===== config.mk =====
export PLATFORM = asap7
export DESIGN_NAME = mips_mc_controller
export DESIGN_NICKNAME = d
export VERILOG_FILES = /design/src/rtl/mips_mc_controller.sv
export SDC_FILE = /design/constraint.sdc
export NUM_CORES = 1
export LEC_CHECK = 0
export BUFFER_PORTS_ARGS = -buffer_cell BUFx2_ASAP7_75t_R
export CORE_UTILIZATION = 32
export CORNER = BC
export CTS_CLUSTER_SIZE = 16
export DETAILED_ROUTE_END_ITERATION = 10
export GPL_TIMING_DRIVEN = 0
export PLACE_DENSITY = 0.67
export SYNTH_ARGS = -nofsm -noshare
export SYNTH_HDL_FRONTEND = slang
export SYNTH_SLANG_ARGS = --single-unit

===== constraint.sdc =====
# times in ps, capacitances in fF
create_clock -name clk -period 167 [get_ports clk]
set_input_delay 8.35 -clock clk [delete_from_list [all_inputs] [get_ports clk]]
set_output_delay 8.35 -clock clk [all_outputs]
set_load 1 [all_outputs]

===== src/rtl/mips_mc_controller.sv =====
// mips_mc_controller: multicycle control FSM for the MIPS core.
// Sequences shared memory, IR, register file, ALU and PC over 3-5 cycles per
// instruction (R-type, lw, sw, beq, addi, j), with a mem_ready handshake in
// every memory-access state.
//
// Optional feature macro: MIPS_BNE_EN -- when defined, opcode 000101 (bne) is
// decoded to the BNE state; otherwise it is treated as an illegal opcode.
//
// Ports:
//   clk, rst_n           clock (rising edge), async active-low reset
//   Opcode[5:0]          instr[31:26] from the instruction register
//   Zero                 ALU zero flag (combinational)
//   mem_ready            memory completes the current access this cycle
//   IorD, MemWrite, IRWrite, RegDst, MemtoReg, RegWrite, ALUSrcA,
//   ALUSrcB[1:0], ALUOp[1:0], PCSrc[1:0], PCEn   datapath controls (Moore,
//                        except FETCH/BRANCH/BNE enables follow mem_ready/Zero)
//   illegal_op           unsupported opcode seen in DECODE
//   state[3:0]           current state, for debug
module mips_mc_controller (
    input  logic       clk,
    input  logic       rst_n,
    input  logic [5:0] Opcode,
    input  logic       Zero,
    input  logic       mem_ready,
    output logic       IorD,
    output logic       MemWrite,
    output logic       IRWrite,
    output logic       RegDst,
    output logic       MemtoReg,
    output logic       RegWrite,
    output logic       ALUSrcA,
    output logic [1:0] ALUSrcB,
    output logic [1:0] ALUOp,
    output logic [1:0] PCSrc,
    output logic       PCEn,
    output logic       illegal_op,
    output logic [3:0] state
);

    localparam int unsigned OP_W  = 6;
    localparam int unsigned SEL_W = 2;
    localparam int unsigned ST_W  = 4;

    localparam logic [OP_W-1:0] OP_RTYPE = 6'b000000;
    localparam logic [OP_W-1:0] OP_LW    = 6'b100011;
    localparam logic [OP_W-1:0] OP_SW    = 6'b101011;
    localparam logic [OP_W-1:0] OP_BEQ   = 6'b000100;
    localparam logic [OP_W-1:0] OP_ADDI  = 6'b001000;
    localparam logic [OP_W-1:0] OP_J     = 6'b000010;
`ifdef MIPS_BNE_EN
    localparam logic [OP_W-1:0] OP_BNE   = 6'b000101;
`endif

    localparam logic [SEL_W-1:0] SRCB_B     = 2'b00;
    localparam logic [SEL_W-1:0] SRCB_4     = 2'b01;
    localparam logic [SEL_W-1:0] SRCB_IMM   = 2'b10;
    localparam logic [SEL_W-1:0] SRCB_IMMSH = 2'b11;
    localparam logic [SEL_W-1:0] ALUOP_ADD  = 2'b00;
    localparam logic [SEL_W-1:0] ALUOP_SUB  = 2'b01;
    localparam logic [SEL_W-1:0] ALUOP_FUNC = 2'b10;
    localparam logic [SEL_W-1:0] PCSRC_RES  = 2'b00;
    localparam logic [SEL_W-1:0] PCSRC_OUT  = 2'b01;
    localparam logic [SEL_W-1:0] PCSRC_JMP  = 2'b10;

    typedef enum logic [ST_W-1:0] {
        S_FETCH    = 4'd0,
        S_DECODE   = 4'd1,
        S_MEMADR   = 4'd2,
        S_MEMREAD  = 4'd3,
        S_MEMWB    = 4'd4,
        S_MEMWRITE = 4'd5,
        S_EXECUTE  = 4'd6,
        S_ALUWB    = 4'd7,
        S_BRANCH   = 4'd8,
        S_ADDIEX   = 4'd9,
        S_ADDIWB   = 4'd10,
        S_JUMP     = 4'd11,
        S_BNE      = 4'd12
    } state_e;

    state_e state_q;
    state_e state_d;
    logic   illegal_c;

    // State register
    always_ff @(posedge clk or negedge rst_n) begin
        if (!rst_n) begin
            state_q <= S_FETCH;
        end else begin
            state_q <= state_d;
        end
    end

    // Opcode classification used by DECODE dispatch
    always_comb begin
        illegal_c = 1'b0;
        case (Opcode)
            OP_RTYPE, OP_LW, OP_SW, OP_BEQ, OP_ADDI, OP_J: illegal_c = 1'b0;
`ifdef MIPS_BNE_EN
            OP_BNE:                                        illegal_c = 1'b0;
`endif
            default:                                       illegal_c = 1'b1;
        endcase
    end

    // Next-state logic; unused codes (and BNE when disabled) fall back to FETCH
    always_comb begin
        state_d = S_FETCH;
        case (state_q)
            S_FETCH:    state_d = mem_ready ? S_DECODE : S_FETCH;
            S_DECODE: begin
                case (Opcode)
                    OP_RTYPE:     state_d = S_EXECUTE;
                    OP_LW, OP_SW: state_d = S_MEMADR;
                    OP_BEQ:       state_d = S_BRANCH;
                    OP_ADDI:      state_d = S_ADDIEX;
                    OP_J:         state_d = S_JUMP;
`ifdef MIPS_BNE_EN
                    OP_BNE:       state_d = S_BNE;
`endif
                    default:      state_d = S_FETCH;
                endcase
            end
            S_MEMADR:   state_d = (Opcode == OP_SW) ? S_MEMWRITE : S_MEMREAD;
            S_MEMREAD:  state_d = mem_ready ? S_MEMWB : S_MEMREAD;
            S_MEMWRITE: state_d = mem_ready ? S_FETCH : S_MEMWRITE;
            S_EXECUTE:  state_d = S_ALUWB;
            S_ADDIEX:   state_d = S_ADDIWB;
            default:    state_d = S_FETCH;
        endcase
    end

    // Output decode; write enables are masked while reset is held
    always_comb begin
        IorD       = 1'b0;
        MemWrite   = 1'b0;
        IRWrite    = 1'b0;
        RegDst     = 1'b0;
        MemtoReg   = 1'b0;
        RegWrite   = 1'b0;
        ALUSrcA    = 1'b0;
        ALUSrcB    = SRCB_B;
        ALUOp      = ALUOP_ADD;
        PCSrc      = PCSRC_RES;
        PCEn       = 1'b0;
        illegal_op = 1'b0;
        case (state_q)
            S_FETCH: begin
                ALUSrcB = SRCB_4;
                IRWrite = mem_ready;
                PCEn    = mem_ready;
            end
            S_DECODE: begin
                ALUSrcB    = SRCB_IMMSH;
                illegal_op = illegal_c;
            end
            S_MEMADR, S_ADDIEX: begin
                ALUSrcA = 1'b1;
                ALUSrcB = SRCB_IMM;
            end
            S_MEMREAD:  IorD = 1'b1;
            S_MEMWB: begin
                MemtoReg = 1'b1;
                RegWrite = 1'b1;
            end
            S_MEMWRITE: begin
                IorD     = 1'b1;
                MemWrite = 1'b1;
            end
            S_EXECUTE: begin
                ALUSrcA = 1'b1;
                ALUOp   = ALUOP_FUNC;
            end
            S_ALUWB: begin
                RegDst   = 1'b1;
                RegWrite = 1'b1;
            end
            S_ADDIWB:   RegWrite = 1'b1;
            S_BRANCH: begin
                ALUSrcA = 1'b1;
                ALUOp   = ALUOP_SUB;
                PCSrc   = PCSRC_OUT;
                PCEn    = Zero;
            end
`ifdef MIPS_BNE_EN
            S_BNE: begin
                ALUSrcA = 1'b1;
                ALUOp   = ALUOP_SUB;
                PCSrc   = PCSRC_OUT;
                PCEn    = ~Zero;
            end
`endif
            S_JUMP: begin
                PCSrc = PCSRC_JMP;
                PCEn  = 1'b1;
            end
            default: ;
        endcase
        if (!rst_n) begin
            IRWrite    = 1'b0;
            PCEn       = 1'b0;
            MemWrite   = 1'b0;
            RegWrite   = 1'b0;
            illegal_op = 1'b0;
        end
    end

    assign state = ST_W'(state_q);

endmodule


===== asap7_excerpts/config.mk =====
# Excerpt of asap7/config.mk
# The design's config.mk overrides what is set with ?=.
export DONT_USE_CELLS          = *x1p*_ASAP7* *xp*_ASAP7*
export DONT_USE_CELLS          += SDF* ICG*
export IO_PLACER_H             ?= M4
export IO_PLACER_V             ?= M5
export PLACE_DENSITY ?= 0.60
export MIN_ROUTING_LAYER       ?= M2
export MIN_CLK_ROUTING_LAYER   ?= M4
export MAX_ROUTING_LAYER       ?= M7

===== asap7_excerpts/tech.lef =====
# Excerpt of asap7/lef/asap7_tech_1x_201209.lef
LAYER M1
  TYPE ROUTING ;
  DIRECTION VERTICAL ;
  PITCH 0.036 ;
  WIDTH 0.018 ;
END M1
LAYER M2
  TYPE ROUTING ;
  DIRECTION HORIZONTAL ;
  WIDTH 0.018 ;
  PITCH 0.045 0.036 ;
END M2
LAYER M3
  TYPE ROUTING ;
  DIRECTION VERTICAL ;
  PITCH 0.036 ;
  WIDTH 0.018 ;
END M3
LAYER M4
  TYPE ROUTING ;
  DIRECTION HORIZONTAL ;
  PITCH 0.048 ;
  WIDTH 0.024 ;
END M4
LAYER M5
  TYPE ROUTING ;
  DIRECTION VERTICAL ;
  PITCH 0.048 ;
  WIDTH 0.024 ;
END M5
LAYER M6
  TYPE ROUTING ;
  DIRECTION HORIZONTAL ;
  PITCH 0.064 ;
  WIDTH 0.032 ;
END M6
LAYER M7
  TYPE ROUTING ;
  DIRECTION VERTICAL ;
  PITCH 0.064 ;
  WIDTH 0.032 ;
  TYPE ROUTING ;
  DIRECTION VERTICAL ;
END M7
# Excerpt of asap7/lef/asap7sc7p5t_28_R_1x_220121a.lef
SITE asap7sc7p5t
  CLASS CORE ;
  SIZE 0.054 BY 0.270 ;
END asap7sc7p5t

===== asap7_excerpts/setRC.tcl =====
# Excerpt of asap7/setRC.tcl
# Resistance in kohm and capacitance in fF, per um of wire. Final timing uses extracted values instead.
set_layer_rc -layer M2 -resistance 4.62311E-02 -capacitance 1.84542E-01
set_layer_rc -layer M3 -resistance 3.63251E-02 -capacitance 1.53955E-01
set_layer_rc -layer M4 -resistance 2.03083E-02 -capacitance 1.89434E-01
set_layer_rc -layer M5 -resistance 1.93005E-02 -capacitance 1.71593E-01
set_layer_rc -layer M6 -resistance 1.18619E-02 -capacitance 1.76146E-01
set_layer_rc -layer M7 -resistance 1.25311E-02 -capacitance 1.47030E-01
set_wire_rc -signal -resistance 3.23151E-02 -capacitance 1.73323E-01
set_wire_rc -clock -resistance 5.13971E-02 -capacitance 1.44549E-01

===== asap7_excerpts/cells.lib =====
/* Excerpt of the cell library that the flow read, with its values unchanged. Cells: for some kinds
   of gate, the type with the most total area after synthesis of run 1. Some cells of the worst
   setup path after synthesis of run 1 are included. Delay tables are given for some arcs of that
   path, cut to the rows and columns near its slews and loads. Of an arc's conditions, only those
   that set its delay on the path are kept. Further tables are examples, with their first few index
   points only. Units and nominal conditions, the same in each file, are given once. Other cells,
   attributes and tables are omitted. */
/* asap7/lib/NLDM/asap7sc7p5t_AO_RVT_FF_nldm_211120.lib.gz */
library (asap7sc7p5t_AO_RVT_FF_nldm_211120) {
  delay_model : table_lookup;
  capacitive_load_unit (1,ff);
  leakage_power_unit : "1pW";
  time_unit : "1ps";
  voltage_unit : "1V";
  nom_temperature : 0;
  nom_voltage : 0.77;
  operating_conditions (PVT_0P77V_0C) {
    process : 1;
    temperature : 0;
    voltage : 0.77;
  }
  lu_table_template (delay_template_7x7_x1) {
    variable_1 : input_net_transition;
    variable_2 : total_output_net_capacitance;
  }
  cell (AO221x1_ASAP7_75t_R) {
    area : 0.1458;
    pin (Y) {
      direction : output;
      function : "(A1 * A2) + (B1 * B2) + (C)";
      timing () {
        related_pin : "B1";
        timing_sense : positive_unate;
        timing_type : combinational;
        when : "(A1 * !A2 * B2 * !C)";
        cell_rise (delay_template_7x7_x1) {
          index_1 ("10, 20, 40");
          index_2 ("0.72, 1.44, 2.88");
          values ( \
            "18.2913, 20.8882, 25.3343", \
            "21.0983, 23.6875, 28.1323", \
            "25.1362, 27.7753, 32.3348" \
          );
        }
      }
    }
    pin (A1) {
      direction : input;
      capacitance : 0.524398;
    }
    pin (A2) {
      direction : input;
      capacitance : 0.490212;
    }
    pin (B1) {
      direction : input;
      capacitance : 0.570435;
    }
    pin (B2) {
      direction : input;
      capacitance : 0.537586;
    }
    pin (C) {
      direction : input;
      capacitance : 0.534412;
    }
  }
}
/* asap7/lib/NLDM/asap7sc7p5t_INVBUF_RVT_FF_nldm_220122.lib.gz */
library (asap7sc7p5t_INVBUF_RVT_FF_nldm_211120) {
  lu_table_template (delay_template_7x7_x1) {
    variable_1 : input_net_transition;
    variable_2 : total_output_net_capacitance;
  }
  cell (BUFx3_ASAP7_75t_R) {
    area : 0.08748;
    pin (Y) {
      direction : output;
      function : "A";
      timing () {
        related_pin : "A";
        timing_sense : positive_unate;
        timing_type : combinational;
        cell_fall (delay_template_7x7_x1) {
          index_1 ("20, 40, 80");
          index_2 ("5.76, 11.52, 23.04");
          values ( \
            "21.196, 26.0084, 35.091", \
            "26.0286, 30.9357, 40.0614", \
            "32.795, 37.8172, 47.0131" \
          );
        }
      }
    }
    pin (A) {
      direction : input;
      capacitance : 0.693513;
    }
  }
  cell (BUFx6f_ASAP7_75t_R) {
    area : 0.1458;
    leakage_power () {
      value : 260.93;
    }
    pin (Y) {
      direction : output;
      function : "A";
    }
    pin (A) {
      direction : input;
      capacitance : 1.33316;
    }
  }
}
/* asap7/lib/NLDM/asap7sc7p5t_SIMPLE_RVT_FF_nldm_211120.lib.gz */
library (asap7sc7p5t_SIMPLE_RVT_FF_nldm_250407) {
  lu_table_template (delay_template_7x7) {
    variable_1 : input_net_transition;
    variable_2 : total_output_net_capacitance;
  }
  cell (AND3x1_ASAP7_75t_R) {
    area : 0.08748;
    cell_leakage_power : 64.4823;
    leakage_power () {
      value : 64.4823;
    }
    pin (Y) {
      direction : output;
      function : "(A * B * C)";
    }
    pin (A) {
      direction : input;
      capacitance : 0.653322;
    }
    pin (B) {
      direction : input;
      capacitance : 0.612447;
    }
    pin (C) {
      direction : input;
      capacitance : 0.645417;
    }
  }
  cell (AND4x1_ASAP7_75t_R) {
    area : 0.10206;
    pin (Y) {
      direction : output;
      function : "(A * B * C * D)";
      timing () {
        related_pin : "D";
        timing_sense : positive_unate;
        timing_type : combinational;
        cell_rise (delay_template_7x7) {
          index_1 ("5, 10");
          index_2 ("0.72, 1.44, 2.88");
          values ( \
            "21.5407, 24.4278, 29.2699", \
            "22.1376, 25.022, 29.858" \
          );
        }
      }
    }
    pin (A) {
      direction : input;
      capacitance : 0.65759;
    }
    pin (B) {
      direction : input;
      capacitance : 0.613859;
    }
    pin (C) {
      direction : input;
      capacitance : 0.612111;
    }
    pin (D) {
      direction : input;
      capacitance : 0.630056;
    }
  }
  cell (NAND2x1_ASAP7_75t_R) {
    area : 0.08748;
    pin (Y) {
      direction : output;
      function : "(!A) + (!B)";
      timing () {
        related_pin : "A";
        timing_sense : negative_unate;
        timing_type : combinational;
        cell_rise (delay_template_7x7) {
          index_1 ("10, 20, 40");
          index_2 ("1.44, 2.88, 5.76");
          values ( \
            "11.4082, 15.3268, 23.0008", \
            "14.6909, 18.764, 26.4519", \
            "19.5726, 24.8797, 33.49" \
          );
        }
      }
    }
    pin (A) {
      direction : input;
      capacitance : 1.07898;
    }
    pin (B) {
      direction : input;
      capacitance : 1.08055;
    }
  }
}
/* asap7/lib/NLDM/asap7sc7p5t_SEQ_RVT_FF_nldm_220123.lib */
library (asap7sc7p5t_SEQ_RVT_FF_nldm_220123) {
  lu_table_template (delay_template_7x7) {
    variable_1 : input_net_transition;
    variable_2 : total_output_net_capacitance;
  }
  power_lut_template (passive_power_template_7x1) {
    variable_1 : input_transition_time;
  }
  cell (DFFASRHQNx1_ASAP7_75t_R) {
    area : 0.37908;
    leakage_power () {
      value : 190.671;
    }
    pin (QN) {
      direction : output;
      function : "IQN";
      timing () {
        related_pin : "CLK";
        timing_sense : non_unate;
        timing_type : rising_edge;
        cell_fall (delay_template_7x7) {
          index_1 ("5, 10");
          index_2 ("2.88, 5.76");
          values ( \
            "46.7566, 56.3899", \
            "48.2945, 57.9249" \
          );
        }
      }
    }
    pin (CLK) {
      direction : input;
      capacitance : 0.503152;
      internal_power () {
        when : "(!D * !RESETN * !SETN * !QN)";
        rise_power (passive_power_template_7x1) {
          index_1 ("5, 10, 20");
          values ( \
            "0.3345, 0.32966, 0.324972" \
          );
        }
      }
    }
    pin (D) {
      direction : input;
      capacitance : 0.623429;
    }
    pin (RESETN) {
      direction : input;
      capacitance : 0.802909;
    }
    pin (SETN) {
      direction : input;
      capacitance : 1.16446;
    }
    ff (IQN,IQNN) {
      clear : "!SETN";
      clocked_on : "CLK";
      next_state : "!D";
      preset : "!RESETN";
    }
  }
}

Use of the excerpt's cells after synthesis of run 1
Cells by type
  DFFASRHQNx1: count 4, area of all instances 1.516 um2
  AND3x1: count 13, area of all instances 1.137 um2
  BUFx6f: count 4, area of all instances 0.583 um2
  AND4x1: count 5, area of all instances 0.510 um2
  NAND2x1: count 3, area of all instances 0.262 um2
  AO221x1: count 1, area of all instances 0.146 um2
  BUFx3: count 1, area of all instances 0.087 um2
  types not in the excerpt (25): count 53, area of all instances 5.190 um2
  all cells: count 84, area of all instances 9.433 um2

Worst setup path after synthesis of run 1, arc by arc
Ideal clock, no wire load.
Start of the path
  path kind: register -> register
  launch clock arrival: 0.0 ps
Arcs
  DFFASRHQNx1: pins CLK -> QN, edge in and out rise -> fall, input slew 0.0 ps, output load 3.19 fF, arc delay 46.3 ps
  BUFx3: pins A -> Y, edge in and out fall -> fall, input slew 28.3 ps, output load 6.41 fF, arc delay 23.8 ps
  NAND2x1: pins A -> Y, edge in and out fall -> rise, input slew 14.4 ps, output load 2.63 fF, arc delay 16.1 ps
  AO221x1: pins B1 -> Y, edge in and out rise -> rise, input slew 21.8 ps, output load 0.63 fF, arc delay 21.1 ps
  AND4x1: pins D -> Y, edge in and out rise -> rise, input slew 9.3 ps, output load 0.62 fF, arc delay 21.7 ps
End of the path
  data arrival time: 129.0 ps
  required time: 152.0 ps
  setup slack: 23.1 ps

==> results.toml, run 1 <==
[outcome]
status = "complete, but fails checks"
violations = "setup timing"

[floorplanning]
initial_core_util_pct = 34.05
io_pins = 29
dieArea_um2 = 55.19
core-area_um2 = 27.70
die_w_um = 7.429
num_rows = 19
die_h_um = 7.429

[cts]
cts.sinks = 4
root_buffer = "BUFx2"
htreeDepth = 1
insertion_delay_ps = 25
cts_tree = "done"
clk_path_buf_depth = 2
numCtsBuffers = 3
clkSlewWorstSetupHoldPaths_ps = 7

[logic_synthesis]
yosys_warnings = 1
yosysTopAreaCell = "DFFASRHQNx1"
synth_async_sr_flop_share_pct = 100.0
yosysUniqueCellTypes = 32
synth_cells = 84
synth-main-ff-cell = "DFFASRHQNx1"
synthDominantCellAreaShare_pct = 16.07
synth_area_leaders = "DFFASRHQNx1 (16%), AND3x1 (12%), AND2x2 (11%)"
ys_ff_latch = 4
syn_avg_cell_area_um2 = 0.1123
yosysSeqAreaShare_pct = 16.07
synth_area_um2 = 9.433

[worst_setup_path]
critPathLaunchType = "flip-flop"
cp-startpoint = "state[1]"
reg2reg_to = "state[1]"
r2r_start = "state[1]"
end_kind = "output pin"
required_ps = 159
crit_path_end = "RegWrite"
worst-path-max-fanout = 6
r2r_slack_ps = 5
crit_arrival_ps = 163
r2r_cells = 7
critPathKind = "flip-flop to output pin"

[route]
m4_length_um = 23
dr.pass1.iters = 2
routed-wl-m3_um = 118
wl_m2_um = 81
ant_nets = 0
post_drt_via_cell_ratio = 5.832
routedWlPerCell_um = 1.401
vias = 974
drt_iter0_markers = 23
routed_wl_um = 234
drc = 0

[sta]
setup_viol_count_final = 2
setup_ws_ps = -4.547
slew_headroom_pct = 87.62
finalHoldViolCount = 0
tightest_slew_ps = 39.60
maxSlewViolCount = 0
period_share_pct = 102.7
skew_ps = 0.8847
rsz0062_at_grt = "true"
fmax_mhz = 5829
min_period_ps = 171.5
tns_ps = -8.772

[layout]
drive_above_1_share_pct = 58.91
largest_reg_flops = 4
final-instance-count-excl-fill = 167
area_growth_pct = 55.18
layout_commonest_cell = "BUFx2"
fillers = 160
regArea_um2 = 1.516
post-route-util_pct = 52.84
diodes = 0
layout_common_cells = "BUFx2 (27), BUFx3 (12), AND3x1 (12), BUFx6f (10), AND2x2 (10)"
multiInputGateArea_um2 = 6.896
nNetsFinal = 141

[min_path]
hold_path.class = "input port to flip-flop"

[power_and_ir_drop]
p_per_area_nw_per_um2 = 38500
worst_ir_drop_vdd_v = 0.01255
p_leak_nw = 11.03
total_power_mw = 0.5636

[global_routing]
grt_first_pass_wirelength_um = 389
grt_pass1_vias = 935
grt_max_degree = 11
gr-total-overflow = 0
grt_use_total_pct = 5.209

[job]
maxCapViolCount = 0

[place]
pre_cts_ws_ps = 12.63
portBuffers = 26
place_congestion = 0.4647
dp.cells = 151
dp_hpwl_um = 173.1
==> Yosys cell counts (2+ instances only) <==
cell type	n
AND2x2	12
AND3x1	13
AND4x1	5
AO21x1	4
BUFx2	2
BUFx6f	4
DFFASRHQNx1	4
INVx1	4
NAND2x1	3
NOR2x1	5
OA211x2	3
OA21x2	2
OR3x1	2
OR4x1	3
==> worst min-delay path by stage <==
stage | depth (start not counted) | slack (ps) | endpoint | from
after floorplan | 0 | -9 | state[0] | rst_n
after global placement | 1 | 14 | state[0] | rst_n
after detailed placement | 1 | 14 | state[0] | rst_n
after CTS | 3 | 4 | state[0] | mem_ready
after global routing | 3 | 4 | state[0] | mem_ready
final | 3 | 4 | state[0] | mem_ready
==> cells by family after synthesis <==
logic type	count (synthesis)	synth area share, %
AND/OR/NAND/NOR	48	47.76
AO/OA/AOI/OAI	15	18.70
buffers and inverters	14	13.45
flip-flops	4	16.07
XOR/XNOR	2	3.555
other	1	0.4637
==> per-layer routing <==
| layer | track usage, % | part of all wire [%] | vias up |
|---|---|---|---|
| M5 | 1.848 | 4.7 | 0 |
| M7 | 0 | 0 | - |
| M4 | 2.826 | 9.8 | 16 |
| M3 | 10.39 | 50 | 59 |
| M2 | 10.35 | 35 | 513 |
| M6 | 0 | 0 | 0 |
| M1 | - | - | 386 |
==> critical path, cell delays in order, from the launching register on <==
cell and delay [ps]:
DFFASRHQNx1 41, BUFx6f 17, BUFx6f 13, XNOR2x2 23, AO22x1 17, AND2x2 14, BUFx3 12
==> layout make-up <==
class,instances,area share (%)
Multi-Input combinational cell,65,47.11
Timing Repair Buffer,40,23.90
Sequential cell,4,10.36
Tap cell,38,7.570
Buffer,6,5.179
Inverter,7,3.187
Clock buffer,3,1.494
Tie cell,4,1.195
==> power breakdown <==
part | internal, mW | total [mW] | switching, mW
clock | 0.0236 | 0.0370 | 0.0134
combinational | 0.276 | 0.474 | 0.199
sequential | 0.0445 | 0.0524 | 0.00784
==> per-stage QoR <==
stage	instance area, µm²	hold WS, ps
2_1_floorplan	9.564	-8.554
3_3_place_gp	12.57	13.73
3_5_place_dp	12.57	13.75
4_1_cts	14.36	3.556
5_1_grt	14.64	4.147
6_report	14.64	4.387
==> timing repair <==
item / 4_1_cts / 5_1_grt
setup buffers: 10 / 3
gates cloned: 0 / 0
pin swaps: 5 / 1
gates resized for setup: 11 / 8
hold endpoints to repair: 4 / 0
setup endpoints to repair: 6 / 12
hold buffers: 2 / 0
Note: power is estimated with default switching activity, not from simulation.
==> run 2: changes to the inputs <==
==> constraint.sdc (replaced) <==
# times in ps, capacitances in fF
create_clock -name clk -period 170 [get_ports clk]
set_input_delay 8.5 -clock clk [delete_from_list [all_inputs] [get_ports clk]]
set_output_delay 8.5 -clock clk [all_outputs]
set_load 1 [all_outputs]
==> run 2 against run 1 <==
  * The flow still finishes with violations (setup timing)
  * Cell area is 0.90% lower
  * Clock skew hardly changed
  * Critical path depth stayed put
  * Count of clock-buffer cells in the layout stayed put
  * Worst setup slack better by 2.8 ps
  * Sequential share of layout area is 0.094 points higher
  * Register-to-register slack better by 4 ps
  * Global-route usage stayed put
  * Combinational power is 3% lower
  * Largest power group unchanged
==> results.toml, run 2 (synthesis gave the netlist of run 1 again) <==
[layout]
stdcell_area_um2 = 14.51
drive_above_1_share_pct = 58.59
diodes = 0
nNetsFinal = 140
layout_common_cells = "BUFx2 (28), AND3x1 (12), AND2x2 (11), BUFx6f (10), BUFx3 (9)"
largest_reg_flops = 4
area_growth_pct = 53.79
layout_commonest_cell = "BUFx2"
fillers = 163
post-route-util_pct = 52.37

[global_routing]
grt_use_total_pct = 5.209
grt_first_pass_wirelength_um = 385
gr-total-overflow = 0
grt_pass1_vias = 921
grt_max_degree = 11

[cts]
cts_tree = "done"
clk_path_buf_depth = 2
insertion_delay_ps = 25
clkSlewWorstSetupHoldPaths_ps = 7
cts.sinks = 4
root_buffer = "BUFx2"
numCtsBuffers = 3
htreeDepth = 1

[route]
drt_iter0_markers = 33
post_drt_via_cell_ratio = 5.795
ant_nets = 0
routed_wl_um = 234
drc = 0
routedWlPerCell_um = 1.410
m4_length_um = 22
vias = 962
dr.pass1.iters = 2
routed-wl-m3_um = 117
wl_m2_um = 82

[sta]
slew_headroom_pct = 86.46
maxSlewViolCount = 0
skew_ps = 0.8816
min_period_ps = 171.8
setup_ws_ps = -1.763
setup_viol_count_final = 2
fmax_mhz = 5822
hold_ws_ps = 4.293
finalHoldViolCount = 0
period_share_pct = 101.0
tightest_slew_ps = 43.34
rsz0062_at_grt = "true"

[job]
maxCapViolCount = 0

[min_path]
hold_end = "state[0]"
hold_depth = 3
hold_start = "mem_ready"
hold_path.class = "input port to flip-flop"

[worst_setup_path]
crit_arrival_ps = 163
r2r_cells = 7
required_ps = 162
cp-startpoint = "state[1]"
reg2reg_to = "state[1]"
end_kind = "output pin"
critPathLaunchType = "flip-flop"
critPathKind = "flip-flop to output pin"
r2r_start = "state[1]"
worst-path-max-fanout = 6
r2r_slack_ps = 9

[place]
place_congestion = 0.4647
dp_hpwl_um = 173.1
pre_cts_ws_ps = 15.48
placed_area_um2 = 12.57
portBuffers = 26

[floorplanning]
die_w_um = 7.429
die_h_um = 7.429
io_pins = 29
num_rows = 19
initial_core_util_pct = 34.05
dieArea_um2 = 55.19
core-area_um2 = 27.70

[power_and_ir_drop]
p_leak_nw = 11.02
p_per_area_nw_per_um2 = 37690
worst_ir_drop_vdd_v = 0.01234
total_power_mw = 0.5468

[outcome]
violations = "setup timing"
status = "complete, but fails checks"
-- run 2: cell types whose count changed in the layout (fill, tap and decap cells not counted), sizes merged --
cell and delta:
BUF -1
-- run 2: power breakdown --
| group | switching, mW | total (mW) | internal (mW) |
|---|---|---|---|
| Combinational | 0.193 | 0.459 | 0.266 |
| Clock | 0.0132 | 0.0364 | 0.0232 |
| Sequential | 0.00787 | 0.0516 | 0.0438 |
| Total | 0.214 | 0.547 | 0.333 |
-- run 2: critical path: stages, from the launching register on --
cell and delay [ps]:
DFFASRHQNx1 41, BUFx6f 17, BUFx6f 13, XNOR2x2 23, AO22x1 17, AND2x2 14, BUFx3 12
-- run 2: layout make-up --
cell class	count	area, µm²	share of cell area [%]
buffer	6	0.8165	5.628
clock buffer	3	0.2187	1.508
multi-input combinational	65	6.838	47.14
inverter	7	0.4666	3.216
sequential	4	1.516	10.45
tap	38	1.108	7.638
tie	4	0.1750	1.206
timing repair buffer	39	3.368	23.22
-- run 2: routing by layer --
metal	up-vias	share of wire, %	GRT usage (%)
M7	-	0	0
M6	0	0	0
M5	0	4.7	1.848
M4	16	9.4	2.826
M3	56	50	10.39
M2	506	35	10.35
M1	384	-	-
-- run 2: worst max-delay path by stage --
stage / to / slack [ps] / depth (start not counted)
2_1_floorplan: state[0] / 26 / 4
3_3_place_gp: PCEn / 16 / 6
3_5_place_dp: PCEn / 15 / 6
4_1_cts: RegWrite / -2 / 6
5_1_grt: RegWrite / -6 / 6
6_report: RegWrite / -2 / 6
-- run 2: stage by stage --
stage / setup TNS [ps] / std cells
2_1_floorplan: 0 / 87
3_3_place_gp: 0 / 151
3_5_place_dp: 0 / 151
4_1_cts: -2.728 / 166
5_1_grt: -13.80 / 166
6_report: -3.008 / 166
-- run 2: what timing repair did --
| item | in CTS | in global routing |
|---|---|---|
| setup endpoints to repair | 2 | 6 |
| hold buffers | 2 | 0 |
| pin swaps | 4 | 1 |
| setup buffers | 10 | 1 |
| resized for setup | 8 | 8 |
| hold endpoints to repair | 4 | 0 |
==> run 3: changes to the inputs <==
--- a/config.mk
+++ b/config.mk
@@ -11,7 +11,7 @@
 export CTS_CLUSTER_SIZE = 16
 export DETAILED_ROUTE_END_ITERATION = 10
 export GPL_TIMING_DRIVEN = 0
-export PLACE_DENSITY = 0.67
+export PLACE_DENSITY_LB_ADDON = 0.3
 export SYNTH_ARGS = -nofsm -noshare
 export SYNTH_HDL_FRONTEND = slang
 export SYNTH_SLANG_ARGS = --single-unit
==> run 3 against run 2 <==
  * The run still ends with setup timing unresolved
  * Critical path depth is 1 higher
  * Clock power is 5% higher
  * Register-to-register slack better by 7 ps
  * Sequential power barely moved
==> results.toml, run 3 (synthesis gave the netlist of run 1 again) <==
[route]
post_drt_via_cell_ratio = 6.092
vias = 993
drc = 0
routedWlPerCell_um = 1.442
ant_nets = 0
routed_wl_um = 235
drt_iter0_markers = 25
dr.pass1.iters = 2

[sta]
slew_headroom_pct = 87.76
setup_ws_ps = -5.370
fmax_mhz = 5702
rsz0062_at_grt = "true"
skew_ps = 0.7418
tightest_slew_ps = 39.18
finalHoldViolCount = 0
setup_viol_count_final = 2
period_share_pct = 103.2
min_period_ps = 175.4
tns_ps = -10.62
maxSlewViolCount = 0

[cts]
root_buffer = "BUFx2"
htreeDepth = 1
clk_path_buf_depth = 2
numCtsBuffers = 3
insertion_delay_ps = 25
cts_tree = "done"
clkSlewWorstSetupHoldPaths_ps = 7
cts.sinks = 4

[layout]
drive_above_1_share_pct = 56.00
final-instance-count-excl-fill = 163
diodes = 0
post-route-util_pct = 49.89
largest_reg_flops = 4
layout_commonest_cell = "BUFx2"
area_growth_pct = 46.53
nNetsFinal = 137
layout_common_cells = "BUFx2 (28), AND3x1 (13), AND2x2 (11), BUFx3 (11), BUFx6f (6)"

[job]
maxCapViolCount = 0

[power_and_ir_drop]
p_int_mw = 0.3046
p_leak_nw = 9.969
total_power_mw = 0.5095
p_per_area_nw_per_um2 = 36860
seqPwrFrac_pct = 10.2
switching_share_pct = 40.21
p_sw_mw = 0.2049
clkPwrFrac_pct = 7.5
p_comb_share_pct = 82.3
worst_ir_drop_vdd_v = 0.01497

[min_path]
hold_path.class = "input port to flip-flop"
hold_depth = 3

[floorplanning]
die_h_um = 7.429
num_rows = 19
die_w_um = 7.429
io_pins = 29
dieArea_um2 = 55.19
initial_core_util_pct = 34.05
core-area_um2 = 27.70

[worst_setup_path]
path_depth = 7
required_ps = 162
crit_family = "buffers and inverters"
r2r_cells = 6
critPathLaunchType = "flip-flop"
crit_arrival_ps = 167
critPathMaxStageDelay_ps = 41
worst-path-max-fanout = 9
end_kind = "output pin"
crit_chain = "BUFx6f, BUFx6f, INVx8, AND2x4, AO22x2, AND2x2, BUFx3"
cp_slowest_cell = "DFFASRHQNx1"
critPathKind = "flip-flop to output pin"
crit_top_cell = "BUFx6f"
path_buf_inv = 4

[outcome]
violations = "setup timing"
status = "complete, but fails checks"

[global_routing]
gr-total-overflow = 0
grt_use_total_pct = 5.031
grt_max_degree = 11
grt_first_pass_wirelength_um = 370
grt_pass1_vias = 910

[place]
pre_cts_ws_ps = 14.21
dp_hpwl_um = 177.2
portBuffers = 26
dp.cells = 151
place_congestion = 0.4568
## run 3: power groups by stage
stage | Combinational [mW] | Clock (mW) | Sequential, mW
after CTS | 0.402 | 0.0380 | 0.0518
final | 0.420 | 0.0382 | 0.0518
after floorplan | 0.272 | 0 | 0.0510
after detailed placement | 0.347 | 0 | 0.0521
after global placement | 0.346 | 0 | 0.0518
after global routing | 0.433 | 0.0417 | 0.0523
## run 3: what timing repair did
| action | CTS | global route |
|---|---|---|
| endpoints found under the setup margin | 3 | 5 |
| setup buffers | 5 | 2 |
| hold endpoints to repair | 4 | 0 |
| pin swaps | 1 | 2 |
| hold buffers | 2 | 0 |
| gates resized for setup | 2 | 7 |
## run 3: cell type report
| type | count | area [µm²] |
|---|---|---|
| multi-input cells | 65 | 6.678 |
| tie cells | 4 | 0.1750 |
| inverters | 7 | 0.4666 |
| fillers | 149 | 13.88 |
| plain buffers | 7 | 0.8894 |
| clock buffers | 3 | 0.2187 |
| well taps | 38 | 1.108 |
| flip-flops and latches | 4 | 1.516 |
| repair buffers | 35 | 2.770 |
## run 3: path summary, 6_finish.rpt
kind	start	to	slack, ps
max	state[1]	RegWrite	-5
min	mem_ready	state[0]	6
max reg2reg	state[1]	state[1]	16
min reg2reg	state[0]	state[3]	53
max in group asynchronous	rst_n	state[0]	148
min in group asynchronous	rst_n	state[3]	9
## run 3: tightest hold or removal path: cells and delay by family
family                 cells  cell delay (ps)
buffers and inverters      1               14
and+or+nand+nor            1               12
AOI/OAI and AO/OA          1                7
## run 3: layer usage
metal / share of wire (%) / routed length (µm) / up-vias / global-route usage, %
M4: 7.2 / 17 / 24 / 1.667
M7: 0 / 0 / - / 0
M6: 0 / 0 / 0 / 0
M5: 7.2 / 17 / 0 / 2.882
M1: - / - / 378 / -
M2: 36 / 85 / 516 / 10.41
M3: 49 / 114 / 75 / 9.674
## run 3: per-stage QoR
| stage | hold slack [ps] | cell area (µm²) |
|---|---|---|
| floorplan | -8.404 | 9.564 |
| global placement | 13.89 | 12.57 |
| detailed placement | 13.88 | 12.57 |
| CTS | 4.508 | 13.50 |
| global route | 4.339 | 13.82 |
| finish | 5.560 | 13.82 |
